## src/rtl/gpr_bank_if.sv

```systemverilog
// Bus bundle between decode/writeback and gpr_bank: write, pair, read, lock and bank-swap signals.
interface gpr_bank_if #(
    parameter int DW   = 8,
    parameter int NREG = 8,
    parameter int AW   = 3
) ();
    logic              wr_en;
    logic [AW-1:0]     wr_addr;
    logic [DW-1:0]     wr_data;
    logic              pair_wr_en;
    logic [2*DW-1:0]   pair_wr_data;
    logic [AW-1:0]     ds1_rx;
    logic [AW-1:0]     ds2_rx;
    logic [DW-1:0]     ds1_data;
    logic [DW-1:0]     ds2_data;
    logic              ds1_busy;
    logic              ds2_busy;
    logic [2*DW-1:0]   pair_data;
    logic              lock_en;
    logic [AW-1:0]     lock_addr;
    logic              bank_swap;
    logic              bank_sel;
    logic [NREG-1:0]   busy_vec;

    modport master (
        output wr_en, wr_addr, wr_data, pair_wr_en, pair_wr_data,
        output ds1_rx, ds2_rx, lock_en, lock_addr, bank_swap,
        input  ds1_data, ds2_data, ds1_busy, ds2_busy, pair_data, bank_sel, busy_vec
    );

    modport slave (
        input  wr_en, wr_addr, wr_data, pair_wr_en, pair_wr_data,
        input  ds1_rx, ds2_rx, lock_en, lock_addr, bank_swap,
        output ds1_data, ds2_data, ds1_busy, ds2_busy, pair_data, bank_sel, busy_vec
    );
endinterface

```

## src/rtl/gpr_bank.sv

```systemverilog
// Dual-bank register file with pair port and busy scoreboard.
// Define GPR_BYPASS_EN to forward same-cycle writes/clears to the read ports and pair output.
module gpr_bank #(
    parameter int DW        = 8,
    parameter int NREG      = 8,
    parameter int AW        = 3,
    parameter int PAIR_BASE = 6
) (
    input  logic     clk,
    input  logic     rst,
    gpr_bank_if.slave bus
);
    logic [DW-1:0]   bank0_r [NREG];
    logic [DW-1:0]   bank1_r [NREG];
    logic            bank_sel_r;
    logic [NREG-1:0] busy_r;

    logic [NREG-1:0] wen_s;
    logic [NREG-1:0] lock_s;
    logic [DW-1:0]   wdata_s  [NREG];
    logic [DW-1:0]   cur_s    [NREG];
    logic [DW-1:0]   rd_val_s [NREG];
    logic [NREG-1:0] rd_busy_s;
    logic [DW-1:0]   ds1_data_s;
    logic [DW-1:0]   ds2_data_s;
    logic            ds1_busy_s;
    logic            ds2_busy_s;

    // Per-register write/lock decode; the pair write outranks the single write on the pair registers.
    always_comb begin
        for (int i = 0; i < NREG; i++) begin
            wen_s[i]   = 1'b0;
            wdata_s[i] = {DW{1'b0}};
            lock_s[i]  = rst && bus.lock_en && !bus.bank_swap && (bus.lock_addr == AW'(i));
            if (rst && bus.pair_wr_en && (i == PAIR_BASE)) begin
                wen_s[i]   = 1'b1;
                wdata_s[i] = bus.pair_wr_data[2*DW-1:DW];
            end else if (rst && bus.pair_wr_en && (i == PAIR_BASE + 1)) begin
                wen_s[i]   = 1'b1;
                wdata_s[i] = bus.pair_wr_data[DW-1:0];
            end else if (rst && bus.wr_en && (bus.wr_addr == AW'(i))) begin
                wen_s[i]   = 1'b1;
                wdata_s[i] = bus.wr_data;
            end else begin
                wen_s[i]   = 1'b0;
                wdata_s[i] = {DW{1'b0}};
            end
        end
    end

    // Active-bank view of every register, optionally with same-cycle forwarding.
    always_comb begin
        for (int i = 0; i < NREG; i++) begin
            cur_s[i] = bank_sel_r ? bank1_r[i] : bank0_r[i];
`ifdef GPR_BYPASS_EN
            rd_val_s[i]  = wen_s[i] ? wdata_s[i] : cur_s[i];
            rd_busy_s[i] = lock_s[i] | (busy_r[i] & ~wen_s[i]);
`else
            rd_val_s[i]  = cur_s[i];
            rd_busy_s[i] = busy_r[i];
`endif
        end
    end

    // Read-port muxes; selects that match no register leave data and busy at zero.
    always_comb begin
        ds1_data_s = {DW{1'b0}};
        ds2_data_s = {DW{1'b0}};
        ds1_busy_s = 1'b0;
        ds2_busy_s = 1'b0;
        for (int i = 0; i < NREG; i++) begin
            ds1_data_s = (bus.ds1_rx == AW'(i)) ? rd_val_s[i]  : ds1_data_s;
            ds1_busy_s = (bus.ds1_rx == AW'(i)) ? rd_busy_s[i] : ds1_busy_s;
            ds2_data_s = (bus.ds2_rx == AW'(i)) ? rd_val_s[i]  : ds2_data_s;
            ds2_busy_s = (bus.ds2_rx == AW'(i)) ? rd_busy_s[i] : ds2_busy_s;
        end
    end

    // Storage update; writes land in the bank active before any swap in the same cycle.
    always_ff @(posedge clk or negedge rst) begin
        if (!rst) begin
            for (int i = 0; i < NREG; i++) begin
                bank0_r[i] <= {DW{1'b0}};
                bank1_r[i] <= {DW{1'b0}};
            end
        end else begin
            for (int i = 0; i < NREG; i++) begin
                if (wen_s[i] && bank_sel_r) begin
                    bank1_r[i] <= wdata_s[i];
                end else if (wen_s[i]) begin
                    bank0_r[i] <= wdata_s[i];
                end
            end
        end
    end

    // Bank select and scoreboard; a swap starts the new bank with nothing pending.
    always_ff @(posedge clk or negedge rst) begin
        if (!rst) begin
            bank_sel_r <= 1'b0;
            busy_r     <= {NREG{1'b0}};
        end else if (bus.bank_swap) begin
            bank_sel_r <= ~bank_sel_r;
            busy_r     <= {NREG{1'b0}};
        end else begin
            busy_r     <= lock_s | (busy_r & ~wen_s);
        end
    end

    assign bus.ds1_data  = ds1_data_s;
    assign bus.ds2_data  = ds2_data_s;
    assign bus.ds1_busy  = ds1_busy_s;
    assign bus.ds2_busy  = ds2_busy_s;
    assign bus.pair_data = {rd_val_s[PAIR_BASE], rd_val_s[PAIR_BASE+1]};
    assign bus.bank_sel  = bank_sel_r;
    assign bus.busy_vec  = busy_r;
endmodule

```

## src/flat_wrapper.sv

```systemverilog
// flat-port wrapper written by rule: the top's interface ports become plain ports
module gpr_bank_flat 
#(
    parameter int DW        = 8,
    parameter int NREG      = 8,
    parameter int AW        = 3,
    parameter int PAIR_BASE = 6
)
  (clk, rst, bus_wr_en, bus_wr_addr, bus_wr_data, bus_pair_wr_en, bus_pair_wr_data, bus_ds1_rx, bus_ds2_rx, bus_lock_en, bus_lock_addr, bus_bank_swap, bus_ds1_data, bus_ds2_data, bus_ds1_busy, bus_ds2_busy, bus_pair_data, bus_bank_sel, bus_busy_vec);
  gpr_bank_if #(.DW(DW), .NREG(NREG), .AW(AW)) bus_i ();
  input  logic clk;
  input  logic rst;
  input wire logic [$bits(bus_i.wr_en)-1:0] bus_wr_en;
  input wire logic [$bits(bus_i.wr_addr)-1:0] bus_wr_addr;
  input wire logic [$bits(bus_i.wr_data)-1:0] bus_wr_data;
  input wire logic [$bits(bus_i.pair_wr_en)-1:0] bus_pair_wr_en;
  input wire logic [$bits(bus_i.pair_wr_data)-1:0] bus_pair_wr_data;
  input wire logic [$bits(bus_i.ds1_rx)-1:0] bus_ds1_rx;
  input wire logic [$bits(bus_i.ds2_rx)-1:0] bus_ds2_rx;
  input wire logic [$bits(bus_i.lock_en)-1:0] bus_lock_en;
  input wire logic [$bits(bus_i.lock_addr)-1:0] bus_lock_addr;
  input wire logic [$bits(bus_i.bank_swap)-1:0] bus_bank_swap;
  output wire logic [$bits(bus_i.ds1_data)-1:0] bus_ds1_data;
  output wire logic [$bits(bus_i.ds2_data)-1:0] bus_ds2_data;
  output wire logic [$bits(bus_i.ds1_busy)-1:0] bus_ds1_busy;
  output wire logic [$bits(bus_i.ds2_busy)-1:0] bus_ds2_busy;
  output wire logic [$bits(bus_i.pair_data)-1:0] bus_pair_data;
  output wire logic [$bits(bus_i.bank_sel)-1:0] bus_bank_sel;
  output wire logic [$bits(bus_i.busy_vec)-1:0] bus_busy_vec;
  assign bus_i.wr_en = bus_wr_en;
  assign bus_i.wr_addr = bus_wr_addr;
  assign bus_i.wr_data = bus_wr_data;
  assign bus_i.pair_wr_en = bus_pair_wr_en;
  assign bus_i.pair_wr_data = bus_pair_wr_data;
  assign bus_i.ds1_rx = bus_ds1_rx;
  assign bus_i.ds2_rx = bus_ds2_rx;
  assign bus_i.lock_en = bus_lock_en;
  assign bus_i.lock_addr = bus_lock_addr;
  assign bus_i.bank_swap = bus_bank_swap;
  assign bus_ds1_data = bus_i.ds1_data;
  assign bus_ds2_data = bus_i.ds2_data;
  assign bus_ds1_busy = bus_i.ds1_busy;
  assign bus_ds2_busy = bus_i.ds2_busy;
  assign bus_pair_data = bus_i.pair_data;
  assign bus_bank_sel = bus_i.bank_sel;
  assign bus_busy_vec = bus_i.busy_vec;
  gpr_bank #(.DW(DW), .NREG(NREG), .AW(AW), .PAIR_BASE(PAIR_BASE)) u_core (.clk(clk), .rst(rst), .bus(bus_i));
endmodule
```

## config.mk

```make
export PLATFORM = ihp-sg13g2
export DESIGN_NAME = gpr_bank_flat
export DESIGN_NICKNAME = d
export VERILOG_FILES = /design/src/rtl/gpr_bank_if.sv /design/src/rtl/gpr_bank.sv /design/src/flat_wrapper.sv
export SDC_FILE = /design/constraint.sdc
export NUM_CORES = 1
export LEC_CHECK = 0
export BUFFER_PORTS_ARGS = -buffer_cell sg13g2_buf_2
export CORE_ASPECT_RATIO = 0.6
export CORE_UTILIZATION = 45
export CTS_CLUSTER_DIAMETER = 100
export DETAILED_ROUTE_END_ITERATION = 12
export HOLD_SLACK_MARGIN = 0.15
export PLACE_DENSITY = 0.67
export SETUP_SLACK_MARGIN = 0.02
export SYNTH_ARGS = -nofsm -noshare
export SYNTH_HDL_FRONTEND = slang
export SYNTH_SLANG_ARGS = --single-unit
```

## constraint.sdc

```tcl
create_clock -name clk -period 3.89 [get_ports clk]
set_input_delay 1.167 -clock clk [delete_from_list [all_inputs] [get_ports clk]]
set_output_delay 1.167 -clock clk [all_outputs]
set_load 0.1 [all_outputs]
```

; After elaboration in Yosys (flattened, before gate mapping)
; Cells that the tools add are included.
[op_classes]
n_eq_ne = 28
muxes = 61
bitwise_logic = 12
reduce_logical = 41
[ops]
columns = cell, n
row1 = $mux W8, 35
row2 = $eq A3 B3 Y1 const B, 16
row3 = $logic_and A1 B1 Y1, 28
row4 = $mux W1, 26
row5 = $eq A3 B2 Y1 const B, 8
row6 = $reduce_and A2 Y1, 8
row7 = $eq A3 B1 Y1 const B, 4
row8 = $logic_not A3 Y1, 4
row9 = $not A1 Y1, 9
row10 = $and A8 B8 Y8, 1
row11 = $not A8 Y8, 1
row12 = $or A8 B8 Y8, 1
row13 = $logic_not A1 Y1, 1
[word_totals]
ff_bits = 137
in_bits = 42
output_inout_bits = 43
word_cells = 160

; Depth between registers and ports, before layout
; Gate-level depths: netlist of run 1.
[depth]
word_depth = 9
depth_mapped = 7
mapped_depth_nobuf = 4

; Worst setup path before layout of run 1
; OpenSTA, ideal clock, no wires.
[synth_timing]
path_kind = input-to-output
startpoint = input port bus_ds2_rx[0]
endpoint = output port bus_ds2_data[4]
arrival_time_ps = 2518
required_time_ps = 2723
slack_ps = 205
cell_stages = 6
n_path_buf = 2
path_cell_list = buf_2 -> nor2b_1 -> and2_1 -> buf_1 -> a22oi_1 -> nand4_1
[synth_between]
elab_chain_len = 9
elab_cells_between_ends = 16
classes_between = 7 x eq/ne / 8 x mux / 1 x reduce/logical
[synth_lines]
columns = item, line
row1 = from (decl), flat_wrapper.sv:19  ; input wire logic [$bits(bus_i.ds2_rx)-1:0] bus_ds2_rx;
row2 = $logic_not A3 Y1, gpr_bank.sv:74  ; ds2_data_s = (bus.ds2_rx == AW'(i)) ? rd_val_s[i] : ds2_data_s;
row3 = $mux W8 (7 in a row), gpr_bank.sv:74
row4 = $mux W8 (*), gpr_bank.sv:74
row5 = to (decl), flat_wrapper.sv:24  ; output wire logic [$bits(bus_i.ds2_data)-1:0] bus_ds2_data;
; Mark *: on every way between the ends. The rest lies on a longest branch, timed or not.

; Worst setup path in the final report of run 1
[layout_timing]
startpoint = input port bus_ds1_rx[1]
endpoint = output port bus_ds1_data[0]
[layout_between]
elab_chain_len = 9
elab_cells_between_ends = 16
classes_between = 7 x eq/ne / 8 x mux / 1 x reduce/logical
[layout_lines]
columns = item, line
row1 = from (decl), flat_wrapper.sv:18  ; input wire logic [$bits(bus_i.ds1_rx)-1:0] bus_ds1_rx;
row2 = $logic_not A3 Y1, gpr_bank.sv:72  ; ds1_data_s = (bus.ds1_rx == AW'(i)) ? rd_val_s[i] : ds1_data_s;
row3 = $mux W8 (7 in a row), gpr_bank.sv:72
row4 = $mux W8 (*), gpr_bank.sv:72
row5 = to (decl), flat_wrapper.sv:23  ; output wire logic [$bits(bus_i.ds1_data)-1:0] bus_ds1_data;
; Marked as above.

==> results of run 1 <==
[layout make-up]
cell class | count | area [um2] | share of cell area [%]
Clock buffer | 49 | 1500 | 9.96
Clock inverter | 9 | 49.0 | 0.324
Inverter | 18 | 98.0 | 0.649
Multi-Input combinational cell | 411 | 5530 | 36.6
Sequential cell | 137 | 6710 | 44.4
Timing Repair Buffer | 145 | 1210 | 7.99
[cell families after synthesis]
logic type	share of synthesized area [%]
XOR/XNOR	0.112
flip-flops	51.7
multiplexers	24.9
AND/OR/NAND/NOR	8.52
AO/OA/AOI/OAI	9.06
buffers and inverters	5.77
[worst max-delay path, cell delays in order]
cell	delay, ns
buf_2	0.10
nor2b_1	0.17
nor2b_1	0.14
buf_1	0.26
a22oi_1	0.15
nand4_1	0.11
buf_2	0.24
[through the flow]
step	instances	worst slack (ns)	total power, mW
after floorplan	622	0.205	4.17
after global placement	711	0.487	4.51
after detailed placement	711	0.445	4.56
after CTS	769	0.445	6.31
after global routing	769	0.360	6.52
final	769	0.378	6.31
[power by group through the flow]
| stage | logic, mW | clock network (mW) | registers, mW |
|---|---|---|---|
| 2_1_floorplan | 1.40 | 0 | 2.77 |
| 5_1_grt | 1.84 | 1.83 | 2.85 |
| 3_5_place_dp | 1.73 | 0 | 2.83 |
| 6_report | 1.75 | 1.75 | 2.81 |
| 3_3_place_gp | 1.71 | 0 | 2.80 |
| 4_1_cts | 1.74 | 1.75 | 2.81 |
[state kept, by name, summed over array words and instances (netlist names)]
register and flops:
u_core.bank0_r 64, u_core.bank1_r 64, u_core.bus.bank_sel 1, u_core.bus.busy_vec 8
[worst min-delay path by stage]
stage / end / slack (ns) / depth (start not counted)
after floorplan: u_core.bank1_r[32] / 0.26 / 2
after global placement: u_core.bank1_r[42] / 0.27 / 2
after detailed placement: u_core.bank1_r[35] / 0.28 / 2
after CTS: u_core.bank1_r[35] / 0.29 / 2
after global routing: u_core.bank1_r[45] / 0.31 / 2
final: u_core.bank1_r[45] / 0.29 / 2
[placed cells by master (no fill, tap or decap), types with 3 or more instances in the layout]
cell and n:
mux2_1 176, dfrbpq_1 137, buf_2 85, a22oi_1 75
buf_1 60, nand2_1 35, o21ai_1 34, buf_8 33
inv_1 27, nand4_1 22, nor2_1 17, buf_16 16
nor2b_1 9, nor3_2 7, and2_1 6, nand3_1 6
nor2_2 5, a21oi_1 3, nand2b_1 3
[layer usage]
metal   track usage, %  vias up
Metal1               -     2681
Metal2            20.3     2670
Metal3            16.2      253
Metal4           0.472       27
Metal5           0.203        -
==> impl_metrics.py, run 1 <==
metrics = {
    "placed_design": {
        "io_buffers": 84,
        "gp_congestion": 0.618,
        "hpwlAfterDp_um": 22700,
        "placed_area_um2": 13500,
    },
    "run_status": {
        "violations": "max-fanout violations",
        "status": "complete, but fails checks",
    },
    "routing": {
        "wl_per_cell_um": 38.4,
        "drcViolationCount": 0,
        "wl_metal3_um": 14400,
        "drtPass1Iterations": 5,
        "first_iter_violations": 439,
        "wl_metal4_um": 1370,
        "routed.top_layer": "Metal5",
        "ant_nets": 0,
        "vias": 5631,
        "vias_per_cell": 7.32,
        "wl_um": 29500,
        "wl_metal2_um": 13400,
    },
    "logic_synthesis": {
        "synth_top_area_share_pct": 51.7,
        "syn_nets": 664,
        "synthTopCellsByCount": "mux2_1 (176), dfrbpq_1 (137), a22oi_1 (75)",
        "synth-seq-cells": 137,
        "syn-cell-area_um2": 13000,
        "yosysTopAreaCell": "dfrbpq_1",
        "synth.avg_cell_area_um2": 20.9,
        "synthTopCellsByArea": "dfrbpq_1 (52%), mux2_1 (25%), a22oi_1 (6.3%)",
        "yosysMostFrequentCell": "mux2_1",
        "syn_inst": 622,
        "yosysUniqueCellTypes": 29,
        "ys.flop_type": "dfrbpq_1",
        "yosysWarnings": 1,
        "ys_seq_area_share_pct": 51.7,
    },
    "hold_path": {
        "hold_class": "register to register",
        "worstHoldStart": "u_core.bank1_r[45]",
    },
    "finish": {
        "final_nets": 804,
        "finish.utilization_pct": 53.7,
        "antenna_cells": 0,
        "finalInstanceArea_um2": 15100,
        "fillCellCount": 1457,
        "post_route_cells_drive_above_1_share_pct": 19.1,
        "syn_to_final_growth_pct": 16.2,
    },
    "floorplan": {
        "die-height_um": 167,
        "start_util_pct": 46.2,
        "rows": 34,
        "die-area_um2": 42400,
        "die_w_um": 254,
        "coreArea_um2": 28100,
        "nWellTaps": 0,
        "io_pins": 85,
    },
    "worst_setup_path": {
        "startpoint": "bus_ds1_rx[1]",
        "worst_r2r_startpoint": "u_core.bus.bank_sel",
        "r2r_cells": 6,
        "r2r-end": "u_core.bank1_r[62]",
        "crit_path_end_kind": "output port",
        "path_class": "input pin to output port",
        "cp_data_arrival_time_ns": 2.35,
        "setup.worst_path.end": "bus_ds1_data[0]",
        "critPathMaxFanout": 8,
        "startpoint_type": "input pin",
        "r2r_slack_ns": 1.74,
        "cp.required_ns": 2.72,
    },
    "sta": {
        "worst_hold_slack_ns": 0.290,
        "setup_tns_ns": 0,
        "final-setup-viol-count": 0,
        "fin_skew_ns": 0.00667,
        "rsz0062_at_grt": "no",
        "hold_viol": 0,
        "fmax_ghz": 0.285,
        "drv_fanout": 1,
        "slew_headroom_pct": 68.3,
        "layout_min_cycle_time_ns": 3.51,
        "finalCritPeriodShare_pct": 90.3,
        "final_max_slew_viol_count": 0,
        "worst_slew_pin_slew_ns": 0.794,
    },
    "global_routing": {
        "grt_max_degree": 17,
        "antenna_found_initial": 0,
        "grt.total_usage_pct": 9.19,
        "grt_first_pass_wirelength_um": 44400,
        "grt_pass1_vias": 5903,
        "grt_overflow_total": 0,
    },
    "cts": {
        "cts.sinks": 137,
        "root_buffer": "buf_8",
        "clkTransAtPathRegs_ns": 0.02,
        "cts_setup_buffers": 0,
        "clk_latency_ns": 0.37,
        "cts_resized": 0,
        "cts_tree": "done",
        "cts_hold_buffers": 0,
        "numCtsBuffers": 49,
        "clockBufferDepth": 3,
        "htree_num_levels": 5,
    },
    "power_and_ir_drop": {
        "p_int_mw": 4.53,
        "sw_frac_of_total_pct": 28.3,
        "comb_power_share_pct": 27.7,
        "seq_power_share_pct": 44.6,
        "p_switching_mw": 1.79,
        "p_per_area_nw_per_um2": 418,
        "p_clk_share_pct": 27.8,
        "vdd_drop_max_mv": 7.12,
        "p_leak_nw": 934,
    },
    "flow_run": {
        "max_cap_violations": 0,
    },
}
Note: power is estimated with default switching activity, not from simulation.
==> inputs of run 2 (changes only) <==
Settings changed: GPL_TIMING_DRIVEN from default to 0, HOLD_SLACK_MARGIN 0.15 to 0.12.
==> run 2 against run 1 <==
Against the previous run: the flow still finishes with violations (max-fanout violations); sequential share of layout area down 1.5 points; hold slack worse by 0.0029 ns; combinational power up 6%; routed wire length up 9.0%; non-clock buffer count up 39; sequential cell count unchanged; largest cell class unchanged; global-route usage up 0.83 points.
==> impl_metrics.py, run 2 (synthesized netlist as in run 1, its figures left out) <==
metrics = {
    "run_status": {
        "status": "complete, but fails checks",
        "violations": "max-fanout violations",
    },
    "sta": {
        "drv_fanout": 1,
        "fmax_ghz": 0.281,
        "slew_headroom_pct": 77.4,
        "setup_tns_ns": 0,
        "worst_slew_pin_slew_ns": 0.566,
        "final-setup-viol-count": 0,
        "finalCritPeriodShare_pct": 91.6,
        "hold_viol": 0,
        "final_max_slew_viol_count": 0,
        "worst_hold_slack_ns": 0.287,
        "rsz0062_at_grt": "no",
        "fin_skew_ns": 0.00504,
        "fin_ws_ns": 0.325,
        "layout_min_cycle_time_ns": 3.56,
    },
    "cts": {
        "cts_tree": "done",
        "cts.sinks": 137,
        "cts_setup_buffers": 0,
        "clockBufferDepth": 3,
        "htree_num_levels": 5,
        "root_buffer": "buf_8",
        "clkTransAtPathRegs_ns": 0.03,
        "cts_hold_buffers": 0,
        "cts_resized": 0,
        "numCtsBuffers": 49,
        "clk_latency_ns": 0.36,
    },
    "floorplan": {
        "rows": 34,
        "die-height_um": 167,
        "start_util_pct": 46.2,
        "io_pins": 85,
        "die-area_um2": 42400,
        "coreArea_um2": 28100,
        "nWellTaps": 0,
        "die_w_um": 254,
    },
    "worst_setup_path": {
        "cp_slowest_cell": "nor2_1",
        "crit_path_frequent_cell": "buf_2",
        "path_cells": "buf_2, nand2_1, nor2_1, a22oi_1, nand4_1, buf_2",
        "crit_path_end_kind": "output port",
        "critPathTopFamily": "simple AND/OR/NAND/NOR gates",
        "cp.required_ns": 2.72,
        "crit_buf_inv": 2,
        "slowest_delay_ns": 0.45,
        "startpoint_type": "input pin",
        "cp_data_arrival_time_ns": 2.40,
        "critPathMaxFanout": 8,
        "path_class": "input pin to output port",
    },
    "global_routing": {
        "antenna_found_initial": 0,
        "use_metal2_pct": 21.4,
        "grt_overflow_total": 0,
        "use_metal3_pct": 17.9,
        "grt.total_usage_pct": 10.0,
        "grt_first_pass_wirelength_um": 48100,
        "grt_max_degree": 17,
        "grt_pass1_vias": 6209,
        "use_metal4_pct": 0.975,
        "grt.busiest_layer": "Metal2",
    },
    "routing": {
        "drcViolationCount": 0,
        "first_iter_violations": 445,
        "ant_nets": 0,
        "wl_per_cell_um": 39.9,
        "vias_per_cell": 7.23,
        "wl_um": 32200,
        "drtPass1Iterations": 4,
        "vias": 5841,
    },
    "finish": {
        "antenna_cells": 0,
        "final_common_cell": "mux2_1",
        "final_nets": 843,
        "layout_common_cells": "mux2_1 (176), dfrbpq_1 (137), buf_2 (95), a22oi_1 (75), buf_1 (69)",
        "syn_to_final_growth_pct": 20.2,
        "post_route_cells_drive_above_1_share_pct": 21.9,
        "finish.utilization_pct": 55.5,
    },
    "power_and_ir_drop": {
        "p_per_area_nw_per_um2": 411,
        "p_leak_nw": 907,
        "vdd_drop_max_mv": 3.31,
        "total_power_mw": 6.41,
    },
    "placed_design": {
        "hpwlAfterDp_um": 25300,
        "gp_congestion": 0.549,
        "dp_slack_ns": 0.416,
        "io_buffers": 75,
    },
    "flow_run": {
        "max_cap_violations": 0,
    },
    "hold_path": {
        "hold_class": "register to register",
    },
}
-- run 2: cell types whose count changed in the layout (fill, tap and decap cells not counted), sizes merged --
cell,previous run,this run
buf,194,233
-- run 2: routing by layer --
| metal | share of wire, % | vias to the layer above | routed length, um |
|---|---|---|---|
| Metal3 | 50 | 255 | 16000 |
| Metal5 | 0.60 | - | 192 |
| Metal4 | 4.9 | 30 | 1570 |
| Metal1 | - | 2761 | - |
| Metal2 | 45 | 2795 | 14500 |
-- run 2: area by class of cell --
cell class | instances | area (um2)
Fill cell | 1443 | 12500
Sequential cell | 137 | 6710
Multi-Input combinational cell | 411 | 5530
Clock buffer | 49 | 1500
Timing Repair Buffer | 128 | 1070
Buffer | 56 | 651
Inverter | 18 | 98.0
Clock inverter | 9 | 49.0
-- run 2: path summary, 6_finish.rpt --
path	from	to	slack, ns	depth (start not counted)
max	bus_ds1_rx[2]	bus_ds1_data[2]	0.33	6
min	u_core.bank1_r[33]	u_core.bank1_r[33]	0.29	2
max reg2reg	u_core.bus.bank_sel	u_core.bank0_r[41]	2.26	8
min reg2reg	u_core.bank1_r[33]	u_core.bank1_r[33]	0.29	2
max in group asynchronous	rst	u_core.bank0_r[48]	1.87	5
min in group asynchronous	rst	u_core.bank1_r[45]	1.19	2
-- run 2: worst min-delay path: cells and delay by family (launching register included) --
family / cells / cell delay (ns)
compound gates: 1 / 0.04
simple gates: 1 / 0.04
flops: 1 / 0.17
-- run 2: power breakdown --
part	internal (mW)	switching (mW)	total [mW]
Clock	1.22	0.524	1.75
Sequential	2.63	0.177	2.81
Combinational	0.718	1.14	1.85
-- run 2: stage by stage --
| stage | std cells | cell area, um2 |
|---|---|---|
| CTS | 808 | 15600 |
| floorplan | 622 | 13000 |
| global route | 808 | 15600 |
| global placement | 697 | 13700 |
| detailed placement | 750 | 14100 |
| finish | 808 | 15600 |
